[config.mk]
export PLATFORM = ihp-sg13g2
export DESIGN_NAME = soc_system_st_channel_filter_pipe_flat
export DESIGN_NICKNAME = d
export VERILOG_FILES = /design/src/rtl/soc_system_st_channel_filter_pipe_if.sv /design/src/rtl/soc_system_st_channel_filter_pipe.sv /design/src/flat_wrapper.sv
export SDC_FILE = /design/constraint.sdc
export NUM_CORES = 1
export LEC_CHECK = 0
export ABC_AREA = 1
export BUFFER_PORTS_ARGS = -buffer_cell sg13g2_buf_2
export CORE_UTILIZATION = 30
export CTS_CLUSTER_DIAMETER = 40
export CTS_CLUSTER_SIZE = 8
export DETAILED_ROUTE_END_ITERATION = 12
export PLACE_DENSITY = 0.48
export SYNTH_ARGS = -nofsm -noshare
export SYNTH_HDL_FRONTEND = slang
export SYNTH_SLANG_ARGS = --single-unit
export TNS_END_PERCENT = 1
[constraint.sdc]
create_clock -name clk -period 4.86 [get_ports clk]
set_input_delay 0.729 -clock clk [delete_from_list [all_inputs] [get_ports clk]]
set_output_delay 0.729 -clock clk [all_outputs]
set_load 0.01 [all_outputs]
[src/rtl/soc_system_st_channel_filter_pipe_if.sv]
// Avalon-ST beat bundle: valid/ready handshake plus packet framing.
// The master drives the beat and the slave drives ready.
interface soc_system_st_channel_filter_pipe_if #(
  parameter int DATA_W = 8,
  parameter int CHAN_W = 8
);
  logic              valid;
  logic              ready;
  logic [DATA_W-1:0] data;
  logic [CHAN_W-1:0] channel;
  logic              startofpacket;
  logic              endofpacket;

  modport master (
    output valid,
    output data,
    output channel,
    output startofpacket,
    output endofpacket,
    input  ready
  );

  modport slave (
    input  valid,
    input  data,
    input  channel,
    input  startofpacket,
    input  endofpacket,
    output ready
  );
endinterface

[src/rtl/soc_system_st_channel_filter_pipe.sv]
// Avalon-ST channel filter: forwards packets on channels <= MAX_CHANNEL
// through a registered 2-entry skid buffer and drops the rest.
module soc_system_st_channel_filter_pipe #(
  parameter int DATA_W      = 8,
  parameter int IN_CHAN_W   = 8,
  parameter int OUT_CHAN_W  = 1,
  parameter int MAX_CHANNEL = 0,
  parameter int CNT_W       = 16
) (
  input  logic                 clk,
  input  logic                 reset_n,
  soc_system_st_channel_filter_pipe_if.slave  in_st,
  soc_system_st_channel_filter_pipe_if.master out_st,
  input  logic                 clear_stats,
  output logic [CNT_W-1:0]     drop_count,
  output logic                 drop_err
);

  localparam logic [1:0] S_IDLE = 2'd0;
  localparam logic [1:0] S_PASS = 2'd1;
  localparam logic [1:0] S_DROP = 2'd2;

  typedef struct packed {
    logic [DATA_W-1:0]     data;
    logic [OUT_CHAN_W-1:0] channel;
    logic                  sop;
    logic                  eop;
  } beat_t;

  logic [1:0]            state;
  logic [1:0]            state_n;
  logic [OUT_CHAN_W-1:0] chan_q;
  logic [OUT_CHAN_W-1:0] chan_n;
  logic [OUT_CHAN_W-1:0] fwd_chan;
  logic [1:0]            count;
  logic [1:0]            count_n;
  beat_t                 head;
  beat_t                 head_n;
  beat_t                 skid;
  beat_t                 skid_n;
  beat_t                 nb;
  logic                  rdy;
  logic                  vld;
  logic                  accept;
  logic                  pop;
  logic                  fwd;
  logic                  drop_inc;
  logic                  err_set;
  logic                  in_range;

  assign accept   = in_st.valid & rdy;
  assign pop      = vld & out_st.ready;
  assign in_range = in_st.channel <= IN_CHAN_W'(MAX_CHANNEL);

  always_comb begin
    state_n  = state;
    chan_n   = chan_q;
    fwd_chan = chan_q;
    fwd      = 1'b0;
    drop_inc = 1'b0;
    err_set  = 1'b0;
    if (accept) begin
      if (in_st.startofpacket) begin
        // a new SOP always restarts, even mid-packet
        err_set = (state != S_IDLE);
        if (in_range) begin
          fwd      = 1'b1;
          fwd_chan = in_st.channel[OUT_CHAN_W-1:0];
          chan_n   = fwd_chan;
          state_n  = in_st.endofpacket ? S_IDLE : S_PASS;
        end else begin
          drop_inc = 1'b1;
          state_n  = in_st.endofpacket ? S_IDLE : S_DROP;
        end
      end else begin
        unique case (1'b1)
          (state == S_IDLE): err_set = 1'b1;
          (state == S_PASS): begin
            fwd = 1'b1;
            if (in_st.endofpacket) state_n = S_IDLE;
          end
          (state == S_DROP): begin
            if (in_st.endofpacket) state_n = S_IDLE;
          end
          default: state_n = S_IDLE;
        endcase
      end
    end
  end

  always_comb begin
    nb.data    = in_st.data;
    nb.channel = fwd_chan;
    nb.sop     = in_st.startofpacket;
    nb.eop     = in_st.endofpacket;
    head_n     = head;
    skid_n     = skid;
    count_n    = count;
    unique case ({fwd, pop})
      2'b10: begin
        if (count == 2'd0) head_n = nb;
        else               skid_n = nb;
        count_n = count + 2'd1;
      end
      2'b01: begin
        if (count == 2'd2) head_n = skid;
        count_n = count - 2'd1;
      end
      2'b11: begin
        if (count == 2'd1) begin
          head_n = nb;
        end else begin
          head_n = skid;
          skid_n = nb;
        end
      end
      default: ;
    endcase
  end

  always_ff @(posedge clk or negedge reset_n) begin
    if (!reset_n) begin
      state  <= S_IDLE;
      chan_q <= '0;
      count  <= '0;
      head   <= '0;
      skid   <= '0;
      rdy    <= 1'b0;
      vld    <= 1'b0;
    end else begin
      state  <= state_n;
      chan_q <= chan_n;
      count  <= count_n;
      head   <= head_n;
      skid   <= skid_n;
      rdy    <= (count_n < 2'd2);
      vld    <= (count_n != 2'd0);
    end
  end

  always_ff @(posedge clk or negedge reset_n) begin
    if (!reset_n) begin
      drop_count <= '0;
      drop_err   <= 1'b0;
    end else if (clear_stats) begin
      drop_count <= '0;
      drop_err   <= 1'b0;
    end else begin
      if (drop_inc && (drop_count != '1))
        drop_count <= drop_count + 1'b1;
      if (err_set)
        drop_err <= 1'b1;
    end
  end

  assign in_st.ready          = rdy;
  assign out_st.valid         = vld;
  assign out_st.data          = head.data;
  assign out_st.channel       = head.channel;
  assign out_st.startofpacket = head.sop;
  assign out_st.endofpacket   = head.eop;

endmodule

[src/flat_wrapper.sv]
// flat-port wrapper written by rule: the top's interface ports become plain ports
module soc_system_st_channel_filter_pipe_flat 
#(
  parameter int DATA_W      = 8,
  parameter int IN_CHAN_W   = 8,
  parameter int OUT_CHAN_W  = 1,
  parameter int MAX_CHANNEL = 0,
  parameter int CNT_W       = 16
)
  (clk, reset_n, clear_stats, drop_count, drop_err, in_st_valid, in_st_data, in_st_channel, in_st_startofpacket, in_st_endofpacket, in_st_ready, out_st_valid, out_st_data, out_st_channel, out_st_startofpacket, out_st_endofpacket, out_st_ready);
  soc_system_st_channel_filter_pipe_if #(.DATA_W(DATA_W), .CHAN_W(8)) in_st_i ();
  soc_system_st_channel_filter_pipe_if #(.DATA_W(DATA_W), .CHAN_W(1)) out_st_i ();
  input  logic clk;
  input  logic reset_n;
  input  logic clear_stats;
  output logic [CNT_W-1:0] drop_count;
  output logic drop_err;
  input wire logic [$bits(in_st_i.valid)-1:0] in_st_valid;
  input wire logic [$bits(in_st_i.data)-1:0] in_st_data;
  input wire logic [$bits(in_st_i.channel)-1:0] in_st_channel;
  input wire logic [$bits(in_st_i.startofpacket)-1:0] in_st_startofpacket;
  input wire logic [$bits(in_st_i.endofpacket)-1:0] in_st_endofpacket;
  output wire logic [$bits(in_st_i.ready)-1:0] in_st_ready;
  output wire logic [$bits(out_st_i.valid)-1:0] out_st_valid;
  output wire logic [$bits(out_st_i.data)-1:0] out_st_data;
  output wire logic [$bits(out_st_i.channel)-1:0] out_st_channel;
  output wire logic [$bits(out_st_i.startofpacket)-1:0] out_st_startofpacket;
  output wire logic [$bits(out_st_i.endofpacket)-1:0] out_st_endofpacket;
  input wire logic [$bits(out_st_i.ready)-1:0] out_st_ready;
  assign in_st_i.valid = in_st_valid;
  assign in_st_i.data = in_st_data;
  assign in_st_i.channel = in_st_channel;
  assign in_st_i.startofpacket = in_st_startofpacket;
  assign in_st_i.endofpacket = in_st_endofpacket;
  assign in_st_ready = in_st_i.ready;
  assign out_st_valid = out_st_i.valid;
  assign out_st_data = out_st_i.data;
  assign out_st_channel = out_st_i.channel;
  assign out_st_startofpacket = out_st_i.startofpacket;
  assign out_st_endofpacket = out_st_i.endofpacket;
  assign out_st_i.ready = out_st_ready;
  soc_system_st_channel_filter_pipe #(.DATA_W(DATA_W), .IN_CHAN_W(IN_CHAN_W), .OUT_CHAN_W(OUT_CHAN_W), .MAX_CHANNEL(MAX_CHANNEL), .CNT_W(CNT_W)) u_core (.clk(clk), .reset_n(reset_n), .in_st(in_st_i), .out_st(out_st_i), .clear_stats(clear_stats), .drop_count(drop_count), .drop_err(drop_err));
endmodule
# [Word-level counts from Yosys, hierarchy flattened]
# Index checks and enable logic that the tools add are counted.
[word_totals] register_bits=46 in_bits=23 output_inout_bits=30
[classes] n_addsub=3 n_lt_le_gt_ge=2 eq_ne=14 mux=31 bitwise_logic=2 n_reduce_logical=13
[op_table] op="11-bit 2-to-1 mux" n=5
[op_table] op="11-bit case mux with 3 select lines" n=1
[op_table] op="16-bit 2-to-1 mux" n=2
[op_table] op="11-bit case mux with 2 select lines" n=1
[op_table] op="16-bit by 1-bit adder with 16-bit output, second input constant" n=1
[op_table] op="1-bit 2-to-1 mux" n=16
[op_table] op="16-bit != test, second input constant" n=1
[op_table] op="2-bit nonzero test" n=5
[op_table] op="3-bit AND reduction" n=3
[op_table] op="2-bit equality test, second input constant" n=4
[op_table] op="8-bit by 1-bit <= comparator with 1-bit output, second input constant" n=1
[op_table] op="2-bit 2-to-1 mux" n=4
[op_table] op="2-bit case mux with 2 select lines" n=2
[op_table] op="2-bit by 1-bit equality test with 1-bit output, second input constant" n=3
[op_table] op="2-bit != test, second input constant" n=3
[op_table] op="2-bit zero test" n=2
[op_table] op="2-bit by 1-bit != test with 1-bit output, second input constant" n=2
[op_table] op="3-bit by 1-bit != test with 1-bit output, second input constant" n=1
[op_table] op="3-bit nonzero test" n=1
[op_table] op="2-bit by 1-bit adder with 2-bit output, second input constant" n=1
[op_table] op="1-bit AND" n=2
[op_table] op="2-bit < comparator, second input constant" n=1
[op_table] op="2-bit OR reduction" n=1
[op_table] op="2-bit by 1-bit subtractor with 2-bit output, second input constant" n=1
[op_table] op="1-bit logical AND" n=1

# [Logic depth before layout (Yosys ltp)]
# Gate-level depths: netlist of run 1.
[depth] depth_word=7 depth_mapped=12 ltp_nobuf=12

# [Worst setup path before layout of run 1]
# Ideal clock, no wire load.
[synth_timing] path_kind="input-to-reg" start="in in_st_channel[2]" end="reg u_core.head, in the netlist u_core.out_st.channel" t_arrival_ns=1.712 required_ns=4.732 slack_ns=3.020 path_stages=11 n_path_buf=1 path_cell_list="nor4_1 -> and2_1 -> nor2_1 -> nor3_1 -> nor2_1 -> inv_1 -> nand2_1 -> inv_1 -> buf_1 -> nand2_1 -> a22oi_1"
[synth_via] elab_chain_cells=7 elab_cells_between_ends=17 cone_classes="order compare: 1; eq/ne: 5; mux: 9; reduce/logical: 2"
[synth_lines] item="start, declared" line="flat_wrapper.sv:20" text="input wire logic [$bits(in_st_i.channel)-1:0] in_st_channel;"
[synth_lines] item="8-bit by 1-bit <= comparator with 1-bit output (*)" line="soc_system_st_channel_filter_pipe.sv:53" text="assign in_range = in_st.channel <= IN_CHAN_W'(MAX_CHANNEL);"
[synth_lines] item="1-bit 2-to-1 mux" line="soc_system_st_channel_filter_pipe.sv:66" text="if (in_range) begin"
[synth_lines] item="1-bit 2-to-1 mux" line="soc_system_st_channel_filter_pipe.sv:63" text="if (in_st.startofpacket) begin"
[synth_lines] item="1-bit 2-to-1 mux" line="soc_system_st_channel_filter_pipe.sv:62" text="if (accept) begin"
[synth_lines] item="2-bit by 1-bit equality test with 1-bit output / 2-bit equality test (equally long branches)" line="soc_system_st_channel_filter_pipe.sv:99" text="unique case ({fwd, pop})"
[synth_lines] item="2-bit by 1-bit != test with 1-bit output (no line) / 3-bit nonzero test (equally long branches)"
[synth_lines] item="3-bit AND reduction (no line)"
[synth_lines] item="end signal, assigned" line="soc_system_st_channel_filter_pipe.sv:134" text="head <= head_n;"
[synth_lines] item="end, declared" line="soc_system_st_channel_filter_pipe.sv:37" text="beat_t head;"
# Mark *: on every way between the ends. The rest lies on a longest branch, timed or not. The select of a mux whose other input is x is not followed.
# A chain may end at the register's enable or synchronous reset.

# [Worst setup path in the final report of run 1]
[layout_timing] start="reg u_core.drop_count[0]" end="reg u_core.drop_count[9]"
[layout_via] elab_chain_cells=3 elab_cells_between_ends=6 cone_classes="add/sub: 1; eq/ne: 1; mux: 2; reduce/logical: 2"
[layout_lines] item="start, declared" line="soc_system_st_channel_filter_pipe.sv:15" text="output logic [CNT_W-1:0] drop_count,"
[layout_lines] item="start signal, assigned" line="soc_system_st_channel_filter_pipe.sv:150" text="drop_count <= drop_count + 1'b1;"
[layout_lines] item="16-bit by 1-bit adder with 16-bit output / 16-bit != test (equally long branches)" line="soc_system_st_channel_filter_pipe.sv:150, soc_system_st_channel_filter_pipe.sv:149"
[layout_lines] item="16-bit 2-to-1 mux / 1-bit logical AND (equally long branches)" line="soc_system_st_channel_filter_pipe.sv:149" text="if (drop_inc && (drop_count != '1))"
[layout_lines] item="16-bit 2-to-1 mux / 2-bit nonzero test (equally long branches)"
# Several ways; a longest one is shown, not always the timed one. The select of a mux whose other input is x is not followed.

==> reports/summary.txt, run 1 <==
Pleak - 544 nW
YS warnings - 1
Clock Skew - 0.00317 ns
Period minus WS final - 2.14 ns
Critical Path Start Type - flip-flop
Antenna Cells - 0
Switch share - 23.2%
Setup violations, final - 0
CTS Sinks - 46
Number of max-cap violations - 0
Hold Buf Count CTS - 0
Final nets - 371
Initial core utilization - 31.4%
Tap cells - 0
Final instance area - 4860 um^2
Reg-to-reg critical path endpoint - u_core.drop_count[9]$_DFFE_PN0P_
Largest area contributor in the netlist - dfrbpq_1
Max Buffers Root-to-Sink - 2
Placed inst area - 4710 um^2
Combinational fraction of design power - 21.6%
CTS tree - done
Total negative slack - 0 ns
H-tree depth - 3
Die Ht - 153 um
Sequential-to-total area share from yosys stat - 53.7%
Sw power - 253 uW
Tightest Pin Transition - 0.399 ns
Starting DRT DRC Count - 122
Hold_sp - u_core.chan_q$_DFF_PN0_
GP Congestion - 0.498
Worst reg2reg path startpoint - u_core.drop_count[0]$_DFFE_PN0P_
Ratio of cells with drive above 1 in the final layout - 19.3%
DR vias - 1937
I/O Pins - 53
Die Area - 23500 um^2
Antenna Nets Post-Route - 0
CTS Root Cell - buf_4
First-pass GRT wire length - 13.0 mm
Pre-CTS setup slack - 2.56 ns
Wirelength per Cell - 23.2 um
FF-to-FF path depth - 12
Crit-path max FO - 8
Maximum clock rate - 468 MHz
Syn Std Cell Area - 4190 um^2
Top post-synthesis cells by area - dfrbpq_1 (54%), nand2_1 (9.9%), inv_1 (5.5%)
Final HPWL DP - 6.29 mm
Post-Syn Area per Cell - 15.1 um^2
Drc violations - 0
Die width - 153 um
Worst min path class - reg2reg
Max-slew headroom - 84.1%
Cell count after synthesis - 277
Data required, critical path - 4.97 ns
Ys flop type - dfrbpq_1
Post-cts sizing count - 0
Peak supply drop - 2.36 mV
Yosys reg bits - 46
RSZ-0062 raised after global routing - no
Cell-internal power - 839 uW
Vias per std cell - 5.57
Top-count cell post-synth - nand2_1
Area growth syn-to-layout - 15.8%
Worst skew pair latency - 0.23 ns
Hold Path Sink - u_core.chan_q$_DFF_PN0_
Synth cell count leaders - nand2_1 (57), dfrbpq_1 (46), inv_1 (42)
Number of global-route vias before repair - 2048
Final worst path period share - 44.0%
Largest net degree at the start of global routing - 9
Net Count, Synth - 300
Clock buffer count from CTS - 9
Nature of the critical path endpoint - flip-flop
Final Max Slew Viols - 0
Port buffer count - 52
Yosys top cell area share - 53.7%
Core box area - 13300 um^2
Count of cell types in the netlist - 21
Reg clk slew, reported paths - 0.05 ns
Pwr dens - 225 nW/um^2
Drt pass-1 iters - 4
Postcts setup bufs - 0
FF-to-FF setup slack - 2.72 ns
Flop pwr share - 64.6%
Fin. Hold Viols - 0
Gr ovfl total - 0
Tot GR Track Use - 4.90%
WP data arrival - 2.25 ns
Hold Path Stages - 1
Setup WS post-layout - 2.72 ns
Rows - 30
Status - finished, final reports clean
Critical path type - reg2reg
Routed WL - 8.09 mm
Power share of the clock group - 13.8%
Max-fanout violation count - 0
Initial antenna violation count - 0
metrics by stage:
step | std cells | hold WS (ns) | utilization, % | total power [mW]
floorplan | 277 | 0.265 | - | 0.853
global placement | 337 | 0.281 | 35.3 | 0.956
detailed placement | 337 | 0.280 | 35.3 | 0.957
CTS | 348 | 0.293 | 36.4 | 1.11
global route | 348 | 0.302 | 36.4 | 1.17
finish | 348 | 0.291 | 36.4 | 1.09
sequential cells by signal, indices dropped and copies added (netlist names):
register,cells
u_core.drop_err,1
u_core.out_st.endofpacket,1
u_core.chan_q,1
u_core.count,2
u_core.state,2
u_core.out_st.startofpacket,1
u_core.in_st.ready,1
u_core.out_st.valid,1
u_core.skid,11
u_core.out_st.data,8
u_core.out_st.channel,1
u_core.drop_count,16
how the worst max path moves through the flow:
stage	from	end	slack, ns	cells past startpoint
after floorplan	in_st_channel[2]	u_core.out_st.channel$_DFFE_PN0P_	3.02	11
after global placement	in_st_channel[2]	u_core.out_st.data[4]$_DFFE_PN0P_	2.64	12
after detailed placement	in_st_channel[2]	u_core.out_st.data[0]$_DFFE_PN0P_	2.56	12
after CTS	u_core.drop_count[0]$_DFFE_PN0P_	u_core.drop_count[1]$_DFFE_PN0P_	2.69	12
after global routing	u_core.drop_count[0]$_DFFE_PN0P_	u_core.drop_count[10]$_DFFE_PN0P_	2.45	12
final	u_core.drop_count[0]$_DFFE_PN0P_	u_core.drop_count[9]$_DFFE_PN0P_	2.72	12
per-layer routing:
layer   up-vias  part of all wire [%]  global-route usage [%]  wire length (um)
Metal1     1080                     -                       -                 -
Metal2      839                    54                    12.1              4360
Metal3       18                    45                    7.95              3630
Metal4        0                   1.2                       0                94
Metal5        -                     0                       0                 0
power by group through the flow:
stage	clock network (mW)	registers, mW	logic, mW
after global placement	0	0.714	0.242
after global routing	0.173	0.717	0.276
after floorplan	0	0.715	0.138
final	0.150	0.705	0.236
after CTS	0.158	0.708	0.244
after detailed placement	0	0.711	0.246
critical path, cell delays in order (launching register included):
cell      delay, ns
dfrbpq_1       0.23
nand2_2        0.09
nor3_2         0.13
nand4_1        0.22
nor3_2         0.17
nand4_1        0.28
nor3_2         0.15
nand3_1        0.14
nand2_2        0.06
buf_1          0.17
buf_1          0.21
nand3_1        0.11
nand2_1        0.05
area by class of cell:
cell class | count | area (um^2)
sequential | 46 | 2250
inverter | 42 | 229
clock buffer | 9 | 131
timing repair buffer | 70 | 602
clock inverter | 2 | 10.9
fill | 886 | 8480
multi-input combinational | 179 | 1630
kinds of logic after synthesis:
kind of cell | synth area share, %
mux | 3.89
buf+inv | 7.40
compound gates | 8.26
simple gates | 26.0
flops | 53.7
xor+xnor | 0.692
cells in the final DEF (no fill, tap or decap):
cell type	instances
nand4_1	4
nor3_2	3
inv_1	44
buf_4	9
nor2b_1	1
nand2b_1	1
nor2_1	24
nor3_1	17
xnor2_1	2
nor4_1	3
dfrbpq_1	46
a21oi_1	18
mux2_1	9
buf_1	18
a22oi_1	11
nand3_1	17
buf_2	52
and2_1	2
o21ai_1	7
nand2_2	3
nand2_1	57
Note: power is estimated with default switching activity, not from simulation.
==> run 2, diff against run 1 <==
- PLACE_DENSITY: 0.48 -> 0.5
- clock period: 4.86 -> 1.8 ns (I/O delays scaled with it)
==> run 2 against run 1 <==
  * Setup slack worse by 2.7 ns
  * Hold slack worse by 0.079 ns
  * Sequential share of layout area down 2.6 points
  * Design area up 6.1%
  * Die area unchanged
==> reports/summary.txt, run 2 (same netlist as run 1, synthesis figures left out) <==
Status - finished, final reports clean (unchanged)
Wire length on Metal2 - 4.61 mm (was 4.36 mm)
Metal2 GRT Util - 12.2% (was 12.1%)
Number of max-cap violations - 0 (unchanged)
Antenna Cells - 0 (unchanged)
Max Buffers Root-to-Sink - 2 (unchanged)
Commonest non-fill, non-tap cell in the layout - buf_2 (was nand2_1)
CP max stage delay - 0.21 ns (was 0.28 ns)
Drc violations - 0 (unchanged)
Final worst path period share - 96.4% (was 44.0%)
Starting DRT DRC Count - 80 (was 122)
Initial core utilization - 31.4% (unchanged)
Tot GR Track Use - 5.00% (was 4.90%)
Gr ovfl total - 0 (unchanged)
Metal4 Track Usage GR - 0% (unchanged)
RSZ-0062 raised after global routing - yes (was no)
Crit-path max FO - 8 (unchanged)
Placed inst area - 4830 um^2 (was 4710 um^2)
Most flops, register - u_core.drop_count (unchanged)
Max reg flops - 16 (unchanged)
Pwr dens - 586 nW/um^2 (was 225 nW/um^2)
Reg-to-reg critical path endpoint - u_core.drop_count[4]$_DFFE_PN0P_ (was u_core.drop_count[9]$_DFFE_PN0P_)
Data required, critical path - 1.92 ns (was 4.97 ns)
Hold Path Sink - u_core.out_st.data[7]$_DFFE_PN0P_ (was u_core.chan_q$_DFF_PN0_)
Maximum clock rate - 576 MHz (was 468 MHz)
CTS Sinks - 46 (unchanged)
Worst skew pair latency - 0.23 ns (about the same)
Routed wl Metal4 - 88 um (was 94 um)
Period minus WS final - 1.73 ns (was 2.14 ns)
Die Area - 23500 um^2 (unchanged)
GP Congestion - 0.493 (was 0.498)
CTS tree - done (unchanged)
Setup violations, final - 0 (unchanged)
Final Max Slew Viols - 0 (unchanged)
Initial antenna violation count - 0 (unchanged)
Area growth syn-to-layout - 22.8% (was 15.8%)
Worst reg2reg path startpoint - u_core.drop_count[0]$_DFFE_PN0P_ (unchanged)
Peak supply drop - 4.37 mV (was 2.36 mV)
Pleak - 531 nW (was 544 nW)
Final instance area - 5150 um^2 (was 4860 um^2)
Final nets - 392 (was 371)
Commonest cells after routing, fill and taps aside - buf_2 (54), inv_1 (44), dfrbpq_1 (44) (was nand2_1 (57), buf_2 (52), dfrbpq_1 (46))
Routed WL - 8.38 mm (was 8.09 mm)
GR peak layer - Metal2 (unchanged)
Final HPWL DP - 6.49 mm (was 6.29 mm)
Hold_sp - in_st_data[7] (was u_core.chan_q$_DFF_PN0_)
Rows - 30 (unchanged)
Drt pass-1 iters - 4 (unchanged)
Worst path cell trace - nand2_2 > nor3_2 > nand4_1 > nor3_2 > nand4_1 > nor3_2 > nand3_1 > nand2_2 > nand2_2 > buf_8 > nand2_1 > nand2_1 (was nand2_2 > nor3_2 > nand4_1 > nor3_2 > nand4_1 > nor3_2 > nand3_1 > nand2_2 > buf_1 > buf_1 > nand3_1 > nand2_1)
Worst min path class - in2reg (was reg2reg)
Die Ht - 153 um (unchanged)
I/O Pins - 53 (unchanged)
Port buffer count - 52 (unchanged)
FF-to-FF setup slack - 0.07 ns (was 2.72 ns)
Max-slew headroom - 87.1% (was 84.1%)
Die width - 153 um (unchanged)
Tightest Pin Transition - 0.323 ns (was 0.399 ns)
H-tree depth - 3 (unchanged)
First-pass GRT wire length - 13.2 mm (was 13.0 mm)
Critical Path Start Type - flip-flop (unchanged)
Fin cells - 369 (was 348)
Max-fanout violation count - 0 (unchanged)
Placed cells - 350 (was 337)
Ratio of cells with drive above 1 in the final layout - 25.2% (was 19.3%)
Number of global-route vias before repair - 2103 (was 2048)
Antenna Nets Post-Route - 0 (unchanged)
Metal3 usage - 8.26% (was 7.95%)
CTS Root Cell - buf_4 (unchanged)
Core box area - 13300 um^2 (unchanged)
Nature of the critical path endpoint - flip-flop (unchanged)
Wirelength per Cell - 22.7 um (was 23.2 um)
Slowest cell on crit path - dfrbpq_2 (was nand4_1)
Hold slack - 0.212 ns (was 0.291 ns)
Largest net degree at the start of global routing - 9 (unchanged)
Reg clk slew, reported paths - 0.05 ns (about the same)
Fin. Hold Viols - 0 (unchanged)
WP data arrival - 1.85 ns (was 2.25 ns)
Critical path type - reg2reg (unchanged)
Hold Path Stages - 3 (was 1)
FF-to-FF path depth - 12 (unchanged)
Total negative slack - 0 ns (unchanged)
DR WL Metal3 - 3.68 mm (was 3.63 mm)
Clock Skew - 0.00687 ns (was 0.00317 ns)
Clock buffer count from CTS - 9 (unchanged)
Crit path launch - u_core.drop_count[0]$_DFFE_PN0P_ (unchanged)
Tap cells - 0 (unchanged)
DR vias - 2023 (was 1937)
Vias per std cell - 5.48 (was 5.57)
run 2: worst max-delay path: cells and delay by family, from the launching register on:
family        cells  cell delay [ns]
buf+inv           1             0.11
flops             1             0.21
simple gates     11             1.31
run 2: worst max path at each step:
| stage | cells past startpoint | endpoint |
|---|---|---|
| after floorplan | 12 | u_core.drop_count[14]$_DFFE_PN0P_ |
| after global placement | 11 | u_core.drop_count[11]$_DFFE_PN0P_ |
| after detailed placement | 11 | u_core.drop_count[6]$_DFFE_PN0P_ |
| after CTS | 11 | u_core.drop_count[6]$_DFFE_PN0P_ |
| after global routing | 12 | u_core.drop_count[1]$_DFFE_PN0P_ |
| final | 12 | u_core.drop_count[4]$_DFFE_PN0P_ |
run 2: per-stage QoR:
step / setup slack, ns / power (mW) / util [%]
6_report: 0.0650 / 3.02 / 38.6
5_1_grt: -0.0859 / 3.21 / 38.6
4_1_cts: 0.0723 / 3.03 / 37.3
3_5_place_dp: 0.0961 / 2.61 / 36.2
3_3_place_gp: 0.159 / 2.61 / 36.2
2_1_floorplan: 0.176 / 2.30 / -
run 2: power breakdown:
group / internal, mW / total, mW / switching (mW)
clock: 0.187 / 0.417 / 0.229
combinational: 0.329 / 0.704 / 0.376
sequential: 1.80 / 1.90 / 0.102
run 2: layout make-up:
cell class / count / area, um^2
sequential: 46 / 2260
clock inverter: 2 / 10.9
timing repair buffer: 91 / 831
fill: 864 / 8190
multi-input combinational: 179 / 1690
clock buffer: 9 / 131
inverter: 42 / 229
run 2: repair_timing:
| action | in CTS | in global routing |
|---|---|---|
| gates resized for setup | 0 | 25 |
| setup buffers | 0 | 8 |
| hold endpoints to repair | 0 | 0 |
| hold buffers | 0 | 0 |
| endpoints found under the setup margin | 0 | 14 |
run 2: layer usage:
| metal | share of wire (%) | vias to the layer above |
|---|---|---|
| Metal5 | 0 | - |
| Metal1 | - | 1127 |
| Metal2 | 55 | 878 |
| Metal3 | 44 | 18 |
| Metal4 | 1.1 | 0 |
==> run 3, diff against run 2 <==
- CTS_BUF_LIST: not set -> sg13g2_buf_4 sg13g2_buf_8 sg13g2_buf_16
- PLACE_DENSITY: 0.5 -> 0.48
- SLEW_MARGIN: not set -> 20
- clock period: 1.8 -> 1.85 ns (I/O delays scaled with it)
==> run 3 against run 2 <==
  * Combinational power shrank 8.4%
  * Clock power shrank 1%
  * Cell count decreased by 3.5%
  * Sequential power shrank 3%
  * Design area decreased by 4.3%
  * Core utilization down 1.7 points
==> reports/summary.txt, run 3 (same netlist as run 1, synthesis figures left out) <==
Nature of the critical path endpoint - flip-flop (unchanged)
Port buffer count - 52 (unchanged)
WP data arrival - 1.73 ns (was 1.85 ns)
Status - finished, final reports clean (unchanged)
Core box area - 13300 um^2 (unchanged)
Initial core utilization - 31.4% (unchanged)
Commonest non-fill, non-tap cell in the layout - nand2_1 (was buf_2)
Final instance area - 4930 um^2 (was 5150 um^2)
I/O Pins - 53 (unchanged)
Tot GR Track Use - 4.94% (was 5.00%)
Post-cts sizing count - 0 (unchanged)
Data required, critical path - 1.97 ns (was 1.92 ns)
CP max stage delay - 0.24 ns (was 0.21 ns)
Tightest Pin Transition - 0.281 ns (was 0.323 ns)
Largest net degree at the start of global routing - 9 (unchanged)
Max-slew headroom - 88.8% (was 87.1%)
Postcts setup bufs - 0 (unchanged)
Total negative slack - 0 ns (unchanged)
Antenna Nets Post-Route - 0 (unchanged)
Clock buffer count from CTS - 9 (unchanged)
Routed WL - 8.20 mm (was 8.38 mm)
Drt pass-1 iters - 4 (unchanged)
Final HPWL DP - 6.47 mm (was 6.49 mm)
Period minus WS final - 1.61 ns (was 1.73 ns)
Worst skew pair latency - 0.24 ns (was 0.23 ns)
Starting DRT DRC Count - 116 (was 80)
Worst path cell trace - nand2_2 > nor3_2 > nand4_1 > nor3_2 > nand4_1 > nor3_2 > nand3_1 > nand2_2 > buf_2 > nand3_1 > nand2_1 (was nand2_2 > nor3_2 > nand4_1 > nor3_2 > nand4_1 > nor3_2 > nand3_1 > nand2_2 > nand2_2 > buf_8 > nand2_1 > nand2_1)
Wire length on Metal2 - 4.23 mm (was 4.61 mm)
Cell mode on critical path - nor3_2
Worst min path class - in2reg (unchanged)
Peak supply drop - 5.25 mV (was 4.37 mV)
CP top delay family - simple AND/OR/NAND/NOR gates (unchanged)
Critical Path Start Type - flip-flop (unchanged)
Gr ovfl total - 0 (unchanged)
Antenna Cells - 0 (unchanged)
Worst Path Buf+Inv - 1 (unchanged)
Ratio of cells with drive above 1 in the final layout - 20.2% (was 25.2%)
Most flops, register - u_core.drop_count (unchanged)
Fin cells - 356 (was 369)
Slowest cell on crit path - dfrbpq_1 (was dfrbpq_2)
Commonest cells after routing, fill and taps aside - nand2_1 (57), buf_2 (56), dfrbpq_1 (46) (was buf_2 (54), inv_1 (44), dfrbpq_1 (44))
CTS Root Cell - buf_4 (unchanged)
Fin. Hold Viols - 0 (unchanged)
Vias per std cell - 5.62 (was 5.48)
Die Ht - 153 um (unchanged)
Number of max-cap violations - 0 (unchanged)
Placed inst area - 4790 um^2 (was 4830 um^2)
Pwr dens - 591 nW/um^2 (was 586 nW/um^2)
Die width - 153 um (unchanged)
Number of global-route vias before repair - 2120 (was 2103)
Placed cells - 345 (was 350)
Max-fanout violation count - 0 (unchanged)
CTS tree - done (unchanged)
DR vias - 1999 (was 2023)
RSZ-0062 raised after global routing - no (was yes)
Final worst path period share - 87.1% (was 96.4%)
Max Buffers Root-to-Sink - 2 (unchanged)
Pleak - 538 nW (was 531 nW)
DR WL Metal3 - 3.90 mm (was 3.68 mm)
Wirelength per Cell - 23.0 um (was 22.7 um)
Crit-path max FO - 8 (unchanged)
Critical path type - reg2reg (unchanged)
Drc violations - 0 (unchanged)
Tap cells - 0 (unchanged)
Clock Skew - 0.00451 ns (was 0.00687 ns)
Final nets - 379 (was 392)
GP Congestion - 0.499 (was 0.493)
Rows - 30 (unchanged)
CTS Sinks - 46 (unchanged)
First-pass GRT wire length - 13.1 mm (was 13.2 mm)
Initial antenna violation count - 0 (unchanged)
Final Max Slew Viols - 0 (unchanged)
Maximum clock rate - 621 MHz (was 576 MHz)
Die Area - 23500 um^2 (unchanged)
Setup violations, final - 0 (unchanged)
Max reg flops - 16 (unchanged)
H-tree depth - 3 (unchanged)
Hold Buf Count CTS - 0 (unchanged)
Area growth syn-to-layout - 17.5% (was 22.8%)
Routed wl Metal4 - 71 um (was 88 um)
Reg clk slew, reported paths - 0.05 ns (about the same)
==> run 3: worst paths after layout <==
check,startpoint,endpoint,slack [ns],cells past startpoint
setup / recovery,u_core.drop_count[0]$_DFFE_PN0P_,u_core.drop_count[12]$_DFFE_PN0P_,0.24,11
hold / removal,in_st_data[5],u_core.out_st.data[5]$_DFFE_PN0P_,0.22,3
setup reg to reg,u_core.drop_count[0]$_DFFE_PN0P_,u_core.drop_count[12]$_DFFE_PN0P_,0.24,11
hold reg to reg,u_core.out_st.data[0]$_DFFE_PN0P_,u_core.out_st.data[0]$_DFFE_PN0P_,0.30,2
max in group asynchronous,reset_n,u_core.drop_count[12]$_DFFE_PN0P_,1.01,3
min in group asynchronous,reset_n,u_core.out_st.data[5]$_DFFE_PN0P_,0.28,1
==> run 3: cell type report <==
cell class              count  area, um^2
fillers                   893        8410
repair buffers             78         675
clock buffers               9         131
multi-input cells         179        1630
flip-flops and latches     46        2250
clock inverters             2        10.9
inverters                  42         229
==> run 3: through the flow <==
| step | setup WS, ns | power, mW | util, % | hold WS [ns] |
|---|---|---|---|---|
| after floorplan | 0.226 | 2.24 | - | 0.265 |
| after global placement | 0.256 | 2.53 | 35.9 | 0.284 |
| after detailed placement | 0.197 | 2.54 | 35.9 | 0.286 |
| after CTS | 0.215 | 2.95 | 37.0 | 0.213 |
| after global routing | 0.0403 | 3.08 | 37.0 | 0.200 |
| final | 0.239 | 2.91 | 37.0 | 0.221 |
==> run 3: worst reg2reg max path: cells and delay by family (launching register included) <==
kind	cells	stage delay, ns
and+or+nand+nor	10	1.12
buffers and inverters	1	0.13
DFF	1	0.24
==> run 3: per-layer routing <==
| layer | share of wire [%] | global-route usage [%] |
|---|---|---|
| Metal5 | 0 | 0 |
| Metal4 | 0.87 | 0 |
| Metal3 | 48 | 8.24 |
| Metal2 | 52 | 11.9 |
==> run 3: where the power goes <==
part / internal (mW) / switching, mW
clock network: 0.182 / 0.230
registers: 1.75 / 0.107
logic: 0.290 / 0.355
total: 2.22 / 0.692
